`src/rtl/music_sequencer.sv`:
```
// Note-ROM melody sequencer: steps the ROM address at a fixed tempo and turns
// each word into a MIDI note, gate and attack strobe for the tone generator.
module music_sequencer #(
  parameter int TICKS_PER_STEP = 6250000,
  parameter int ADDR_W         = 9
) (
  input  logic              clk,
  input  logic              reset,
  input  logic              start,
  input  logic              stop,
  input  logic              loop_en,
  output logic [ADDR_W-1:0] rom_addr,
  input  logic [7:0]        rom_note,
  output logic [7:0]        note,
  output logic              gate,
  output logic              note_strobe,
  output logic [ADDR_W-1:0] play_addr,
  output logic              busy,
  output logic              done
);

  localparam int CNT_W = (TICKS_PER_STEP > 2) ? $clog2(TICKS_PER_STEP) : 1;
  localparam logic [CNT_W-1:0]  LAST_TICK = CNT_W'(TICKS_PER_STEP - 3);
  localparam logic [ADDR_W-1:0] LAST_ADDR = {ADDR_W{1'b1}};

  typedef enum logic [1:0] {
    S_IDLE  = 2'd0,
    S_FETCH = 2'd1,
    S_WAIT  = 2'd2,
    S_PLAY  = 2'd3
  } state_t;

  state_t            state_q, state_d;
  logic [ADDR_W-1:0] addr_q, addr_d;
  logic [ADDR_W-1:0] paddr_q, paddr_d;
  logic [7:0]        note_q, note_d;
  logic              gate_q, gate_d;
  logic              strobe_q, strobe_d;
  logic              busy_q, busy_d;
  logic              done_q, done_d;
  logic              ovf_q, ovf_d;
  logic [CNT_W-1:0]  tick_q, tick_d;

  // Next-state and output decode; stop overrides whatever the state chose.
  always_comb begin
    state_d  = state_q;
    addr_d   = addr_q;
    paddr_d  = paddr_q;
    note_d   = note_q;
    gate_d   = gate_q;
    strobe_d = 1'b0;
    done_d   = 1'b0;
    ovf_d    = ovf_q;
    tick_d   = tick_q;
    case (state_q)
      S_IDLE: begin
        if (start && !stop) begin
          addr_d  = {ADDR_W{1'b0}};
          ovf_d   = 1'b0;
          state_d = S_FETCH;
        end else begin
          state_d = S_IDLE;
        end
      end
      S_FETCH: state_d = S_WAIT;
      S_WAIT: begin
        // An overflowed address is treated exactly like a fetched end marker.
        if (ovf_q || (rom_note == 8'd0)) begin
          ovf_d = 1'b0;
          if (loop_en) begin
            addr_d  = {ADDR_W{1'b0}};
            state_d = S_FETCH;
          end else begin
            note_d  = 8'd0;
            gate_d  = 1'b0;
            done_d  = 1'b1;
            state_d = S_IDLE;
          end
        end else if (rom_note == 8'd1) begin
          gate_d  = 1'b0;
          paddr_d = addr_q;
          tick_d  = {CNT_W{1'b0}};
          state_d = S_PLAY;
        end else if (gate_q && (note_q == rom_note)) begin
          paddr_d = addr_q;
          tick_d  = {CNT_W{1'b0}};
          state_d = S_PLAY;
        end else begin
          note_d   = rom_note;
          gate_d   = 1'b1;
          strobe_d = 1'b1;
          paddr_d  = addr_q;
          tick_d   = {CNT_W{1'b0}};
          state_d  = S_PLAY;
        end
      end
      S_PLAY: begin
        if (tick_q == LAST_TICK) begin
          if (addr_q == LAST_ADDR) begin
            ovf_d = 1'b1;
          end else begin
            addr_d = addr_q + ADDR_W'(1);
          end
          state_d = S_FETCH;
        end else begin
          tick_d = tick_q + CNT_W'(1);
        end
      end
      default: state_d = S_IDLE;
    endcase
    if (stop && (state_q != S_IDLE)) begin
      state_d  = S_IDLE;
      addr_d   = {ADDR_W{1'b0}};
      note_d   = 8'd0;
      gate_d   = 1'b0;
      strobe_d = 1'b0;
      done_d   = 1'b0;
      ovf_d    = 1'b0;
    end else begin
      ovf_d = ovf_d;
    end
    busy_d = (state_d != S_IDLE);
  end

  // State and output registers.
  always_ff @(posedge clk or posedge reset) begin
    if (reset) begin
      state_q  <= S_IDLE;
      addr_q   <= {ADDR_W{1'b0}};
      paddr_q  <= {ADDR_W{1'b0}};
      note_q   <= 8'd0;
      gate_q   <= 1'b0;
      strobe_q <= 1'b0;
      busy_q   <= 1'b0;
      done_q   <= 1'b0;
      ovf_q    <= 1'b0;
      tick_q   <= {CNT_W{1'b0}};
    end else begin
      state_q  <= state_d;
      addr_q   <= addr_d;
      paddr_q  <= paddr_d;
      note_q   <= note_d;
      gate_q   <= gate_d;
      strobe_q <= strobe_d;
      busy_q   <= busy_d;
      done_q   <= done_d;
      ovf_q    <= ovf_d;
      tick_q   <= tick_d;
    end
  end

  assign rom_addr    = addr_q;
  assign play_addr   = paddr_q;
  assign note        = note_q;
  assign gate        = gate_q;
  assign note_strobe = strobe_q;
  assign busy        = busy_q;
  assign done        = done_q;

endmodule
```
`config.mk`:
```
export PLATFORM = asap7
export DESIGN_NAME = music_sequencer
export DESIGN_NICKNAME = d
export VERILOG_FILES = /design/src/rtl/music_sequencer.sv
export SDC_FILE = /design/constraint.sdc
export NUM_CORES = 1
export LEC_CHECK = 0
export ABC_AREA = 1
export BUFFER_PORTS_ARGS = -buffer_cell BUFx4_ASAP7_75t_R
export CAP_MARGIN = 20
export CORE_MARGIN = 1.5
export CORE_UTILIZATION = 51
export CORNER = WC
export CTS_BUF_LIST = BUFx4_ASAP7_75t_R
export DETAILED_ROUTE_END_ITERATION = 16
export PLACE_DENSITY = 0.72
export SETUP_SLACK_MARGIN = 15.0
export SLEW_MARGIN = 5
export SYNTH_ARGS = -nofsm -noshare
export SYNTH_HDL_FRONTEND = slang
export SYNTH_SLANG_ARGS = --single-unit
```
`constraint.sdc`:
```
# times in ps, capacitances in fF
create_clock -name clk -period 1360 [get_ports clk]
set_clock_uncertainty 15 [all_clocks]
set_input_delay 136 -clock clk [delete_from_list [all_inputs] [get_ports clk]]
set_output_delay 136 -clock clk [all_outputs]
set_load 10 [all_outputs]
```
After elaboration in Yosys (flattened, before gate mapping). Index checks and enable logic that the tools add are counted.

Equality and inequality tests: 19. Muxes and demuxes: 43. Reduce and logical (&&, ||, !) cells: 18. Bitwise gates (word level): 1. Add/subtract/negate cells: 2.

Operators with widths (count): 9-bit two-way mux (6); 8-bit two-way mux (6); 23-bit two-way mux (2); 23-bit one-hot mux with 2 select lines (1); 9-bit one-hot mux with 3 select lines (1); 23-bit by 1-bit adder with 23-bit output, second input constant (1); 23-bit equality test, second input constant (1); 1-bit two-way mux (22); 3-bit inequality test, second input constant (6); 9-bit by 1-bit adder with 9-bit output, second input constant (1); 9-bit equality test, second input constant (1); 3-bit by 2-bit inequality test with 1-bit output, second input constant (3); 8-bit by 1-bit equality test with 1-bit output, second input constant (1); 8-bit equality test (1); 8-bit zero test (1); 2-bit one-hot mux with 4 select lines (1); 2-bit nonzero test (4); 2-bit two-way mux (3); 3-bit AND reduction (2); 6-bit AND reduction (1); 5-bit AND reduction (1); 2-bit equality test, second input constant (2); 2-bit inequality test, second input constant (2); 4-bit by 3-bit inequality test with 1-bit output, second input constant (1); other kinds (10) (12).

Input port bits: 13. Output and inout bits: 30. Word-level logic and storage cells: 93. Register bits: 56.

Depth between registers and ports, before layout. Gate-level depths: netlist (run 1).

Depth in word-level cells: 7. Gate-level depth with buffers: 11. Depth with buffers taken out: 10.

Worst setup path after synthesis (run 1). No wires, ideal clock.

Kind: input port to flip-flop. Start point: input port stop. End point: register note_q[0] (netlist: note[0]). Data required time: 1307.7 ps. Stages: 9. Slack: 870.8 ps. Buffers on the path: 1. Data arrival time: 437.0 ps. Setup time: 37.3 ps. Cell sequence: INVx1 > AO21x1 > INVx2 > NOR2x2 > INVx3 > AOI21x1 > OR2x2 > BUFx6f > OAI21x1.

Longest elaborated chain between the ends: 3. Elaborated cells between the ends (all ways): 7. Those cells by class: 3 x eq/ne; 1 x mux; 3 x reduce/logical.

Ends and longest elaborated chain: start, declared (line 10) `input logic stop,`; 1-bit logical AND * (line 111) `if (stop && (state_q != S_IDLE)) begin`; 3-bit by 2-bit inequality test with 1-bit output (no line) or 2-bit nonzero test (tied branches); 4-bit AND reduction (no line); end signal, assigned (line 142) `note_q <= note_d;`; end, declared (line 36) `logic [7:0] note_q, note_d;`.

Every way passes the cells marked *; elsewhere a longest branch is shown, timed or not. A chain may end at the register's enable or synchronous reset.

Worst setup path after layout (run 1).
Start point: register state_q[0]. End point: register tick_q[2].

Longest elaborated chain between the ends: 3. Elaborated cells between the ends (all ways): 7. Those cells by class: 4 x eq/ne; 1 x mux; 2 x reduce/logical.

Ends and longest elaborated chain: start, declared (line 33) `state_t state_q, state_d;`; start signal, assigned (line 139) `state_q <= state_d;`; 2-bit equality test (line 55) `case (state_q)`; 2-bit inequality test (no line) or 2-bit nonzero test (tied branches); 3-bit AND reduction (no line); end signal, assigned (line 137) `tick_q <= {CNT_W{1'b0}};`; end signal, assigned (line 148) `tick_q <= tick_d;`; end, declared (line 42) `logic [CNT_W-1:0] tick_q, tick_d;`.

Parallel ways exist; a longest one is shown, timed or not.

==> impl_metrics.prom, run 1 <==
# TYPE chip_impl_metric gauge
chip_impl_metric{name="finish.cell_count_without_fillers",unit=""} 595
chip_impl_metric{name="die-width",unit="µm"} 13.4
chip_impl_metric{name="number_of_gates_resized_after_cts",unit=""} 0
chip_impl_metric{name="top_level_ports",unit=""} 43
chip_impl_metric{name="cp_data_required_time",unit="ps"} 1403
chip_impl_metric{name="die_area",unit="µm²"} 180
chip_impl_info{name="synth_top_flop_cell",value="DFFASRHQNx1_ASAP7_75t_R"} 1
chip_impl_metric{name="timing.slew.headroom",unit="%"} 30.2
chip_impl_metric{name="final_layout_size_suffix_gt1_share",unit="%"} 22.4
chip_impl_info{name="netlist_top_cells_area",value="DFFASRHQNx1_ASAP7_75t_R 38%, NOR2x1_ASAP7_75t_R 10%, OAI21x1_ASAP7_75t_R 10%"} 1
chip_impl_metric{name="post-route-drc-count",unit=""} 0
chip_impl_metric{name="cts_buffers",unit=""} 5
chip_impl_info{name="grt-busiest-layer",value="M2"} 1
chip_impl_metric{name="yosys_register_bits",unit=""} 56
chip_impl_metric{name="finalWorstPathRequiredPeriod",unit="ps"} 710
chip_impl_metric{name="globalplace.congestion",unit=""} 0.514
chip_impl_metric{name="synth.avg_cell_area",unit="µm²"} 0.131
chip_impl_info{name="critical_path.cell_chain",value="INVx1 -> NOR2x1 -> INVx1 -> NOR2x1 -> BUFx2 -> INVx1 -> NAND2x1 -> BUFx2 -> INVx2 -> NOR2x1 -> AO21x1"} 1
chip_impl_metric{name="ant_nets",unit=""} 0
chip_impl_metric{name="post_place_cells",unit=""} 587
chip_impl_info{name="synth.cells.most_frequent",value="66 x NOR2x1_ASAP7_75t_R, 59 x INVx1_ASAP7_75t_R, 56 x DFFASRHQNx1_ASAP7_75t_R"} 1
chip_impl_metric{name="port_buffers",unit=""} 42
chip_impl_metric{name="clock.fmax",unit="MHz"} 1410
chip_impl_metric{name="drt-initial-drc-count",unit=""} 106
chip_impl_metric{name="mappedNetlistArea",unit="µm²"} 55.4
chip_impl_metric{name="ir_drop",unit="mV"} 1.65
chip_impl_metric{name="timing.reg2reg.setup_slack",unit="ps"} 650
chip_impl_metric{name="number_of_global_route_vias_before_repair",unit=""} 3465
chip_impl_metric{name="max-cap-violations",unit=""} 0
chip_impl_info{name="clock_tree.root_cell",value="BUFx4_ASAP7_75t_R"} 1
chip_impl_info{name="start_kind",value="flip-flop"} 1
chip_impl_metric{name="report.final.slew_viol_count",unit=""} 0
chip_impl_metric{name="vias",unit=""} 3663
chip_impl_metric{name="groute.layer.m4.usage",unit="%"} 1.60
chip_impl_metric{name="number_of_setup_buffers_added_after_cts",unit=""} 0
chip_impl_metric{name="gr-total-overflow",unit=""} 0
chip_impl_metric{name="dpl_cell_area",unit="µm²"} 63.5
chip_impl_info{name="yosys.cell_count.top_type",value="NOR2x1_ASAP7_75t_R"} 1
chip_impl_metric{name="globalRoutem2Util",unit="%"} 15.6
chip_impl_metric{name="critPathArrivalTime",unit="ps"} 752
chip_impl_metric{name="start_util",unit="%"} 52.1
chip_impl_metric{name="cells_after_synthesis",unit=""} 424
chip_impl_info{name="synthDominantAreaCellType",value="DFFASRHQNx1_ASAP7_75t_R"} 1
chip_impl_metric{name="total_power",unit="mW"} 0.124
chip_impl_metric{name="cts.path.max_buffers",unit=""} 2
chip_impl_metric{name="async_flop_share",unit="%"} 100
chip_impl_metric{name="sequential_area_share_after_synthesis",unit="%"} 38.3
chip_impl_metric{name="layout-area-overhead-vs-synth",unit="%"} 15.8
chip_impl_metric{name="row_count",unit=""} 38
chip_impl_metric{name="worst_setup_hold_path_clk_slew",unit="ps"} 47
chip_impl_info{name="slowest_stage",value="DFFASRHQNx1_ASAP7_75t_R"} 1
chip_impl_metric{name="core_area",unit="µm²"} 106
chip_impl_metric{name="diodes",unit=""} 0
chip_impl_info{name="r2r-end",value="tick_q[2]"} 1
chip_impl_info{name="worst_setup_path_end_kind",value="flip-flop"} 1
chip_impl_info{name="status",value="finished, final reports clean"} 1
chip_impl_metric{name="drt-vias-per-instance",unit=""} 6.16
chip_impl_metric{name="die_h",unit="µm"} 13.4
chip_impl_metric{name="yosysWarningCount",unit=""} 1
chip_impl_metric{name="dpl.hpwl",unit="µm"} 773
chip_impl_metric{name="critical_path_peak_fanout",unit=""} 22
chip_impl_metric{name="route.final.wire_length",unit="µm"} 975
chip_impl_metric{name="tns",unit="ps"} 0
chip_impl_metric{name="wire_per_inst",unit="µm"} 1.64
chip_impl_metric{name="share_of_the_synthesized_area_in_the_top_cell_type",unit="%"} 38.3
chip_impl_metric{name="worst_path_largest_cell_delay",unit="ps"} 117
chip_impl_metric{name="power.density_cell_area",unit="nW/µm²"} 1930
chip_impl_metric{name="htree_levels",unit=""} 2
chip_impl_metric{name="num-nets-final",unit=""} 531
chip_impl_metric{name="nFillCells",unit=""} 610
chip_impl_info{name="grt_setup_unrepaired",value="no"} 1
chip_impl_metric{name="clkSinkCount",unit=""} 56
chip_impl_metric{name="hold_viol",unit=""} 0
chip_impl_metric{name="utilization",unit="%"} 60.3
chip_impl_metric{name="post_cts_hold_buffer_count",unit=""} 0
chip_impl_info{name="criticalPathCategory",value="reg -> reg"} 1
chip_impl_metric{name="wire_length_of_the_first_global_routing_pass",unit="µm"} 1640
chip_impl_metric{name="yosys.cell_types.count",unit=""} 29
chip_impl_info{name="tritoncts_clock_tree",value="done"} 1
chip_impl_metric{name="worst_r2r_path_depth",unit=""} 11
chip_impl_info{name="timing.rr.start",value="state_q[0]"} 1
chip_impl_metric{name="max_slew.worst_pin.slew",unit="ps"} 223
chip_impl_metric{name="timing.final.crit_share",unit="%"} 52.2
chip_impl_info{name="class_of_the_tightest_hold_or_removal_check",value="in -> async"} 1
chip_impl_metric{name="grt_use_m3",unit="%"} 14.2
chip_impl_metric{name="grt_util_all_layers",unit="%"} 6.81
chip_impl_metric{name="finalSetupViolations",unit=""} 0
chip_impl_metric{name="power.leakage",unit="nW"} 694
chip_impl_metric{name="drt-pass1-iter-count",unit=""} 3
chip_impl_metric{name="postLayoutCellArea",unit="µm²"} 64.2
chip_impl_metric{name="maximum_number_of_pins_on_one_net_before_global_route_repair",unit=""} 34
chip_impl_metric{name="clkLatencyLatePin",unit="ps"} 87
worst max-delay path, delay by kind of cell (launching register included):
kind	cells	cell delay [ps]
DFF	1	117
buffers and inverters	6	403
and+or+nand+nor	4	109
AOI/OAI and AO/OA	1	30
stage by stage:
step,hold slack [ps],setup slack (ps)
4_1_cts,75.6,650
3_3_place_gp,79.0,602
2_1_floorplan,72.7,871
3_5_place_dp,79.0,593
6_report,74.7,650
5_1_grt,70.7,611
registers in the layout, indices dropped and copies added (netlist names), 2 cells and up:
| name | cells |
|---|---|
| note | 8 |
| play_addr | 9 |
| rom_addr | 9 |
| state_q | 2 |
| tick_q | 23 |
cell usage in the layout (no fill, tap or decap):
master	netlist	routed
XNOR2x2_ASAP7_75t_R	1	1
NAND3x2_ASAP7_75t_R	1	1
NOR2x2_ASAP7_75t_R	4	4
OR4x1_ASAP7_75t_R	1	1
BUFx2_ASAP7_75t_R	8	4
AO32x1_ASAP7_75t_R	1	1
TIEHIx1_ASAP7_75t_R	1	56
INVx1_ASAP7_75t_R	59	58
AND3x1_ASAP7_75t_R	13	13
NOR3x1_ASAP7_75t_R	6	6
INVx2_ASAP7_75t_R	4	7
OAI21x1_ASAP7_75t_R	48	48
AO22x2_ASAP7_75t_R	2	2
OR2x2_ASAP7_75t_R	4	4
AOI21x1_ASAP7_75t_R	7	7
BUFx4_ASAP7_75t_R	0	47
NAND3x1_ASAP7_75t_R	7	7
OA21x2_ASAP7_75t_R	5	5
NAND2x1_ASAP7_75t_R	41	41
AND4x1_ASAP7_75t_R	2	2
NOR2x1_ASAP7_75t_R	66	66
XOR2x2_ASAP7_75t_R	17	17
AO21x1_ASAP7_75t_R	29	29
DFFASRHQNx1_ASAP7_75t_R	56	56
AND2x2_ASAP7_75t_R	22	22
OAI22x1_ASAP7_75t_R	4	4
OR3x1_ASAP7_75t_R	8	8
INVx3_ASAP7_75t_R	1	2
logic make-up (layout without fill, tap and decap cells):
kind of cell    after synthesis  in the layout  synth area share [%]
xor+xnor                     18             18                  5.21
buf+inv                      78            118                  7.32
flops                        56             56                  38.3
compound gates               96             96                  18.9
other cells                   1             56                0.0789
simple gates                175            175                  30.2
where the power goes:
part           switching (mW)  internal (mW)  leakage (nW)  total, mW
Combinational          0.0482         0.0220           576     0.0708
Clock                  0.0118        0.00581          10.7     0.0177
Sequential            0.00382         0.0312           107     0.0351
Total                  0.0639         0.0590           694      0.124
cell type report:
cell class                 count  area [µm²]  share of cell area (%)
clock buffer                   5       0.510                   0.795
clock inverter                 3       0.190                   0.295
inverter                      64        2.90                    4.52
multi-input combinational    289        30.1                    46.9
sequential                    56        21.2                    33.1
tap                           76        2.22                    3.45
tie                           56        2.45                    3.82
timing repair buffer          46        4.58                    7.14
metal layers:
metal | vias up | wire length [µm]
M3 | 167 | 504
M4 | 35 | 73
M7 | - | 0
M5 | 0 | 31
M6 | 0 | 0
M1 | 1468 | -
M2 | 1993 | 365
worst max-delay path by stage:
stage,start,endpoint,slack (ps),cells past startpoint
final,state_q[0],tick_q[2],650,11
after global routing,state_q[0],tick_q[2],611,11
after CTS,state_q[0],tick_q[2],650,11
after detailed placement,rom_note[6],tick_q[2],593,12
after global placement,rom_note[6],tick_q[2],602,12
after floorplan,stop,note[0],871,9
Power figures use the tool's default switching activity.
==> inputs of run 2 (changes only) <==
Settings changed: PLACE_DENSITY 0.72 to 0.75.
Clock period 1360 ps to 600 ps, I/O delays scaled along.
==> impl_metrics.prom, run 2 (synthesis gave the netlist of run 1 again) <==
# TYPE chip_impl_metric gauge
chip_impl_info{name="status",value="finished, final reports clean"} 1
chip_impl_metric{name="clkLatencyLatePin",unit="ps"} 86
chip_impl_metric{name="power.leakage",unit="nW"} 700
chip_impl_metric{name="die-width",unit="µm"} 13.4
chip_impl_metric{name="start_util",unit="%"} 52.1
chip_impl_metric{name="ant_nets",unit=""} 0
chip_impl_metric{name="ir_drop",unit="mV"} 3.66
chip_impl_info{name="tritoncts_clock_tree",value="done"} 1
chip_impl_metric{name="wire_length_of_the_first_global_routing_pass",unit="µm"} 1660
chip_impl_info{name="worst_setup_path_end_kind",value="flip-flop"} 1
chip_impl_info{name="layout_commonest_cell",value="NOR2x1_ASAP7_75t_R"} 1
chip_impl_metric{name="cts.path.max_buffers",unit=""} 2
chip_impl_metric{name="vias",unit=""} 3717
chip_impl_metric{name="post-route-drc-count",unit=""} 0
chip_impl_metric{name="clock.fmax",unit="MHz"} 1880
chip_impl_metric{name="top_level_ports",unit=""} 43
chip_impl_metric{name="worst_r2r_path_depth",unit=""} 9
chip_impl_info{name="final_cell_mix",value="66 x NOR2x1_ASAP7_75t_R, 58 x INVx1_ASAP7_75t_R, 56 x DFFASRHQNx1_ASAP7_75t_R, 56 x TIEHIx1_ASAP7_75t_R, 48 x OAI21x1_ASAP7_75t_R"} 1
chip_impl_info{name="path_common_cell",value="INVx1_ASAP7_75t_R"} 1
chip_impl_metric{name="number_of_gates_resized_after_cts",unit=""} 0
chip_impl_metric{name="finalWorstPathRequiredPeriod",unit="ps"} 533
chip_impl_metric{name="cts_buffers",unit=""} 5
chip_impl_info{name="worst_path_dominant_cell_family",value="buffers and inverters"} 1
chip_impl_metric{name="diodes",unit=""} 0
chip_impl_metric{name="layout-area-overhead-vs-synth",unit="%"} 16.3
chip_impl_metric{name="clkSinkCount",unit=""} 56
chip_impl_metric{name="num-nets-final",unit=""} 535
chip_impl_info{name="class_of_the_tightest_hold_or_removal_check",value="in -> reg"} 1
chip_impl_metric{name="final_layout_size_suffix_gt1_share",unit="%"} 22.8
chip_impl_metric{name="max-cap-violations",unit=""} 0
chip_impl_metric{name="critical_path_peak_fanout",unit=""} 21
chip_impl_metric{name="timing.reg2reg.setup_slack",unit="ps"} 67
chip_impl_metric{name="worst_path_largest_cell_delay",unit="ps"} 123
chip_impl_metric{name="post_cts_hold_buffer_count",unit=""} 0
chip_impl_metric{name="timing.final.crit_share",unit="%"} 88.8
chip_impl_info{name="clock_tree.root_cell",value="BUFx4_ASAP7_75t_R"} 1
chip_impl_metric{name="route.final.wire_length",unit="µm"} 970
chip_impl_metric{name="worst_setup_hold_path_clk_slew",unit="ps"} 44
chip_impl_metric{name="wire_per_inst",unit="µm"} 1.62
chip_impl_info{name="worst_setup_path_endpoint",value="tick_q[19]"} 1
chip_impl_metric{name="worst-path-buf-inv",unit=""} 4
chip_impl_metric{name="cp_data_required_time",unit="ps"} 644
chip_impl_metric{name="number_of_global_route_vias_before_repair",unit=""} 3601
chip_impl_metric{name="drt-vias-per-instance",unit=""} 6.22
chip_impl_info{name="criticalPathCategory",value="reg -> reg"} 1
chip_impl_metric{name="largest_reg_flops",unit=""} 23
chip_impl_metric{name="dpl_cell_area",unit="µm²"} 63.8
chip_impl_metric{name="die_h",unit="µm"} 13.4
chip_impl_metric{name="number_of_setup_buffers_added_after_cts",unit=""} 0
chip_impl_metric{name="tns",unit="ps"} 0
chip_impl_metric{name="critPathArrivalTime",unit="ps"} 576
chip_impl_metric{name="htree_levels",unit=""} 2
chip_impl_metric{name="grt_util_all_layers",unit="%"} 6.86
chip_impl_metric{name="timing.slew.headroom",unit="%"} 37.4
chip_impl_metric{name="m3_length",unit="µm"} 514
chip_impl_info{name="r2r-end",value="tick_q[19]"} 1
chip_impl_metric{name="row_count",unit=""} 38
chip_impl_metric{name="max_slew.worst_pin.slew",unit="ps"} 200
chip_impl_metric{name="drt-pass1-iter-count",unit=""} 3
chip_impl_info{name="grt_setup_unrepaired",value="no"} 1
chip_impl_info{name="slowest_stage",value="DFFASRHQNx1_ASAP7_75t_R"} 1
chip_impl_metric{name="finalSetupViolations",unit=""} 0
chip_impl_metric{name="gr-total-overflow",unit=""} 0
chip_impl_metric{name="die_area",unit="µm²"} 180
chip_impl_metric{name="port_buffers",unit=""} 42
chip_impl_metric{name="m4_length",unit="µm"} 61
chip_impl_metric{name="core_area",unit="µm²"} 106
chip_impl_metric{name="postLayoutCellArea",unit="µm²"} 64.4
chip_impl_info{name="start_kind",value="flip-flop"} 1
chip_impl_metric{name="total_power",unit="mW"} 0.281
chip_impl_metric{name="crit_cells",unit=""} 9
chip_impl_metric{name="power.density_cell_area",unit="nW/µm²"} 4350
chip_impl_info{name="timing.rr.start",value="state_q[0]"} 1
chip_impl_metric{name="hold_viol",unit=""} 0
chip_impl_info{name="largest-register",value="tick_q"} 1
chip_impl_metric{name="drt-initial-drc-count",unit=""} 68
chip_impl_metric{name="report.final.slew_viol_count",unit=""} 0
chip_impl_metric{name="routedLengthm2",unit="µm"} 369
chip_impl_info{name="critical_path.cell_chain",value="INVx1 -> NOR2x1 -> INVx1 -> NOR2x1 -> INVx1 -> NAND2x1 -> BUFx3 -> OR2x2 -> OAI21x1"} 1
chip_impl_metric{name="dpl.hpwl",unit="µm"} 762
chip_impl_info{name="critPathLaunch",value="state_q[0]"} 1
chip_impl_metric{name="globalplace.congestion",unit=""} 0.541
chip_impl_metric{name="maximum_number_of_pins_on_one_net_before_global_route_repair",unit=""} 31
==> run 2: how the worst min path moves through the flow <==
stage / from / to / slack (ps) / cells after the start
2_1_floorplan: rom_note[0] / note[0] / 57 / 2
3_3_place_gp: tick_q[12] / tick_q[12] / 78 / 1
3_5_place_dp: tick_q[3] / tick_q[3] / 78 / 1
4_1_cts: rom_note[7] / note[7] / 3 / 3
5_1_grt: rom_note[7] / note[7] / 0.6 / 3
6_report: rom_note[1] / note[1] / 5 / 3
==> run 2: worst register-to-register path: cells and delay by family, from the launching register on <==
family	cells	stage delay (ps)
buf+inv	4	198
compound gates	1	13
flops	1	123
simple gates	4	159
==> run 2: cell type report <==
type / count / area [µm²]
Timing Repair Buffer: 50 / 4.90
Inverter: 64 / 2.90
Clock inverter: 2 / 0.146
Tap cell: 76 / 2.22
Tie cell: 56 / 2.45
Sequential cell: 56 / 21.2
Fill cell: 603 / 41.9
Multi-Input combinational cell: 289 / 30.1
Clock buffer: 5 / 0.510
==> run 2: power breakdown <==
part	total (mW)	switching, mW	internal (mW)
logic	0.162	0.111	0.0508
registers	0.0792	0.00836	0.0707
clock network	0.0394	0.0264	0.0130
==> run 2: metal layers <==
layer	GRT usage [%]	vias up	share of wire, %
M7	0	-	0
M6	0	0	0
M5	1.60	0	2.5
M4	1.21	31	6.3
M3	14.9	157	53
M2	15.5	2054	38
M1	-	1475	-
==> run 2: stage by stage <==
step                      utilization [%]  worst slack [ps]  hold slack [ps]  instances
after global placement               60.0              82.0             78.1        591
final                                60.6              67.5             4.56        598
after global routing                 60.6              41.7            0.560        598
after detailed placement             60.0              69.1             78.2        591
after floorplan                         -               131             56.7        479
after CTS                            60.6              65.6             2.84        598
==> inputs of run 3 (changes only) <==
Settings changed: CORE_ASPECT_RATIO from default to 0.8.
==> impl_metrics.prom, run 3 (synthesis gave the netlist of run 1 again) <==
# TYPE chip_impl_metric gauge
chip_impl_info{name="status",value="finished, final reports clean"} 1
chip_impl_metric{name="start_util",unit="%"} 52.0
chip_impl_metric{name="worst_path_largest_cell_delay",unit="ps"} 125
chip_impl_info{name="class_of_the_tightest_hold_or_removal_check",value="in -> reg"} 1
chip_impl_metric{name="core_area",unit="µm²"} 107
chip_impl_metric{name="cp_data_required_time",unit="ps"} 641
chip_impl_metric{name="cts_buffers",unit=""} 5
chip_impl_info{name="holdCritStartpoint",value="rom_note[4]"} 1
chip_impl_info{name="layout_commonest_cell",value="NOR2x1_ASAP7_75t_R"} 1
chip_impl_info{name="largest-register",value="tick_q"} 1
chip_impl_metric{name="diodes",unit=""} 0
chip_impl_metric{name="worst-path-buf-inv",unit=""} 4
chip_impl_metric{name="grt_use_m3",unit="%"} 14.9
chip_impl_metric{name="drt-vias-per-instance",unit=""} 6.33
chip_impl_metric{name="drt-pass1-iter-count",unit=""} 3
chip_impl_metric{name="die_h",unit="µm"} 12.3
chip_impl_metric{name="post-route-drc-count",unit=""} 0
chip_impl_metric{name="max-cap-violations",unit=""} 0
chip_impl_info{name="criticalPathCategory",value="reg -> reg"} 1
chip_impl_metric{name="row_count",unit=""} 34
chip_impl_metric{name="number_of_setup_buffers_added_after_cts",unit=""} 0
chip_impl_metric{name="dpl.hpwl",unit="µm"} 786
chip_impl_info{name="tritoncts_clock_tree",value="done"} 1
chip_impl_metric{name="total_power",unit="mW"} 0.288
chip_impl_metric{name="report.final.slew_viol_count",unit=""} 0
chip_impl_metric{name="cts.path.max_buffers",unit=""} 2
chip_impl_metric{name="hold_viol",unit=""} 0
chip_impl_metric{name="finalWorstPathRequiredPeriod",unit="ps"} 553
chip_impl_metric{name="switching_share",unit="%"} 51.5
chip_impl_metric{name="final_layout_size_suffix_gt1_share",unit="%"} 24.0
chip_impl_info{name="grt_setup_unrepaired",value="no"} 1
chip_impl_info{name="worst_path_dominant_cell_family",value="buffers and inverters"} 1
chip_impl_metric{name="gr-total-overflow",unit=""} 0
chip_impl_info{name="worst_setup_path_end_kind",value="flip-flop"} 1
chip_impl_metric{name="power.density_cell_area",unit="nW/µm²"} 4440
chip_impl_metric{name="worst_r2r_path_depth",unit=""} 9
chip_impl_metric{name="number_of_global_route_vias_before_repair",unit=""} 3628
chip_impl_metric{name="die-width",unit="µm"} 14.7
chip_impl_metric{name="drt-initial-drc-count",unit=""} 62
chip_impl_metric{name="pwr-share-comb",unit="%"} 57.0
chip_impl_info{name="hold_path_end",value="note[4]"} 1
chip_impl_metric{name="timing.final.crit_share",unit="%"} 92.2
chip_impl_metric{name="power.switching",unit="mW"} 0.148
chip_impl_metric{name="nFillCells",unit=""} 575
chip_impl_metric{name="route.final.wire_length",unit="µm"} 1020
chip_impl_metric{name="clkLatencyLatePin",unit="ps"} 88
chip_impl_metric{name="multiInputGateArea",unit="µm²"} 30.1
chip_impl_metric{name="maximum_number_of_pins_on_one_net_before_global_route_repair",unit=""} 45
chip_impl_metric{name="p_clk_share",unit="%"} 15.4
chip_impl_metric{name="groute.layer.m4.usage",unit="%"} 1.69
chip_impl_metric{name="worst_setup_hold_path_clk_slew",unit="ps"} 48
chip_impl_metric{name="top_level_ports",unit=""} 43
chip_impl_metric{name="htree_levels",unit=""} 2
chip_impl_metric{name="finalSetupViolations",unit=""} 0
chip_impl_info{name="final_cell_mix",value="66 x NOR2x1_ASAP7_75t_R, 58 x INVx1_ASAP7_75t_R, 56 x DFFASRHQNx1_ASAP7_75t_R, 56 x TIEHIx1_ASAP7_75t_R"} 1
chip_impl_metric{name="layout-area-overhead-vs-synth",unit="%"} 17.2
chip_impl_metric{name="clock.fmax",unit="MHz"} 1810
chip_impl_metric{name="power.leakage",unit="nW"} 711
chip_impl_metric{name="post_placement_setup_slack",unit="ps"} 53.0
chip_impl_info{name="clock_tree.root_cell",value="BUFx4_ASAP7_75t_R"} 1
chip_impl_metric{name="globalplace.congestion",unit=""} 0.516
chip_impl_metric{name="hold_depth",unit=""} 3
chip_impl_info{name="critical_path.cell_chain",value="INVx1 -> NOR2x1 -> INVx1 -> NOR2x1 -> INVx1 -> NAND2x1 -> INVx2 -> NAND2x1 -> OAI21x1"} 1
chip_impl_metric{name="ir_drop",unit="mV"} 1.44
chip_impl_metric{name="tns",unit="ps"} 0
chip_impl_info{name="r2r-end",value="tick_q[20]"} 1
chip_impl_metric{name="globalRoutem2Util",unit="%"} 16.8
chip_impl_metric{name="ant_nets",unit=""} 0
chip_impl_info{name="timing.rr.start",value="state_q[0]"} 1
chip_impl_metric{name="final-seq-area",unit="µm²"} 21.2
chip_impl_metric{name="timing.slew.headroom",unit="%"} 32.8
chip_impl_metric{name="p_seq_share",unit="%"} 27.6
chip_impl_info{name="path_common_cell",value="INVx1_ASAP7_75t_R"} 1
chip_impl_metric{name="critPathArrivalTime",unit="ps"} 594
chip_impl_info{name="start_kind",value="flip-flop"} 1
chip_impl_info{name="grt-busiest-layer",value="M2"} 1
chip_impl_metric{name="num-nets-final",unit=""} 542
chip_impl_metric{name="critical_path_peak_fanout",unit=""} 12
chip_impl_metric{name="wire_per_inst",unit="µm"} 1.71
chip_impl_metric{name="die_area",unit="µm²"} 181
chip_impl_metric{name="max_slew.worst_pin.slew",unit="ps"} 215
chip_impl_metric{name="internal_power",unit="mW"} 0.139
chip_impl_metric{name="post-route-worst-setup-slack",unit="ps"} 47.0
chip_impl_info{name="slowest_stage",value="DFFASRHQNx1_ASAP7_75t_R"} 1
chip_impl_metric{name="clkSinkCount",unit=""} 56
chip_impl_metric{name="largest_reg_flops",unit=""} 23
chip_impl_metric{name="wire_length_of_the_first_global_routing_pass",unit="µm"} 1700
chip_impl_metric{name="timing.reg2reg.setup_slack",unit="ps"} 47
chip_impl_metric{name="crit_cells",unit=""} 9
chip_impl_metric{name="grt_util_all_layers",unit="%"} 7.18
chip_impl_metric{name="vias",unit=""} 3786
chip_impl_metric{name="port_buffers",unit=""} 42
run 3: cell types whose count changed in the layout (fill, tap and decap cells not counted), sizes merged:
cell / before / now
BUF: 55 / 63
run 3: tightest hold or removal path: stages:
cell	delay, ps
BUFx4_ASAP7_75t_R	38
NAND2x1_ASAP7_75t_R	22
OAI21x1_ASAP7_75t_R	15
run 3: worst max-delay path by stage:
stage / start / endpoint / slack [ps]
after floorplan: rom_addr[4] / rom_addr[0] / 131
after CTS: state_q[1] / rom_addr[0] / 48
final: state_q[0] / tick_q[20] / 47
after detailed placement: state_q[1] / rom_addr[1] / 53
after global placement: state_q[1] / rom_addr[0] / 62
after global routing: state_q[0] / tick_q[17] / 21
run 3: power by group through the flow:
stage / Sequential (mW) / Combinational (mW) / Clock (mW)
after floorplan: 0.0801 / 0.140 / 0
after global placement: 0.0811 / 0.163 / 0
after detailed placement: 0.0816 / 0.164 / 0
after CTS: 0.0796 / 0.165 / 0.0453
after global routing: 0.0803 / 0.172 / 0.0482
final: 0.0796 / 0.164 / 0.0443
run 3: cell type report:
class	count	area share, %
multi-input combinational	289	46.3
sequential	56	32.7
timing repair buffer	57	8.40
inverter	64	4.49
tie	56	3.77
tap	68	3.05
clock buffer	6	0.943
clock inverter	2	0.292
run 3: repair_timing:
item	in CTS	in global routing
gates resized for setup	0	0
hold buffers	5	1
endpoints found under the hold margin	5	1
endpoints found under the setup margin	0	0
run 3: per-layer routing:
layer  vias up  wire, µm
M7           -         0
M6           0         0
M5           0        25
M4          28        79
M3         165       510
M2        2103       404
M1        1490         -
run 3: through the flow:
stage | utilization (%) | cell area [µm²] | hold WS [ps] | cells
3_5_place_dp | 59.7 | 63.7 | 79.3 | 584
3_3_place_gp | 59.7 | 63.7 | 79.7 | 584
4_1_cts | 60.8 | 64.8 | 0.903 | 597
2_1_floorplan | - | 57.8 | 56.7 | 479
6_report | 60.9 | 64.9 | 4.61 | 598
5_1_grt | 60.9 | 64.9 | 1.11 | 598
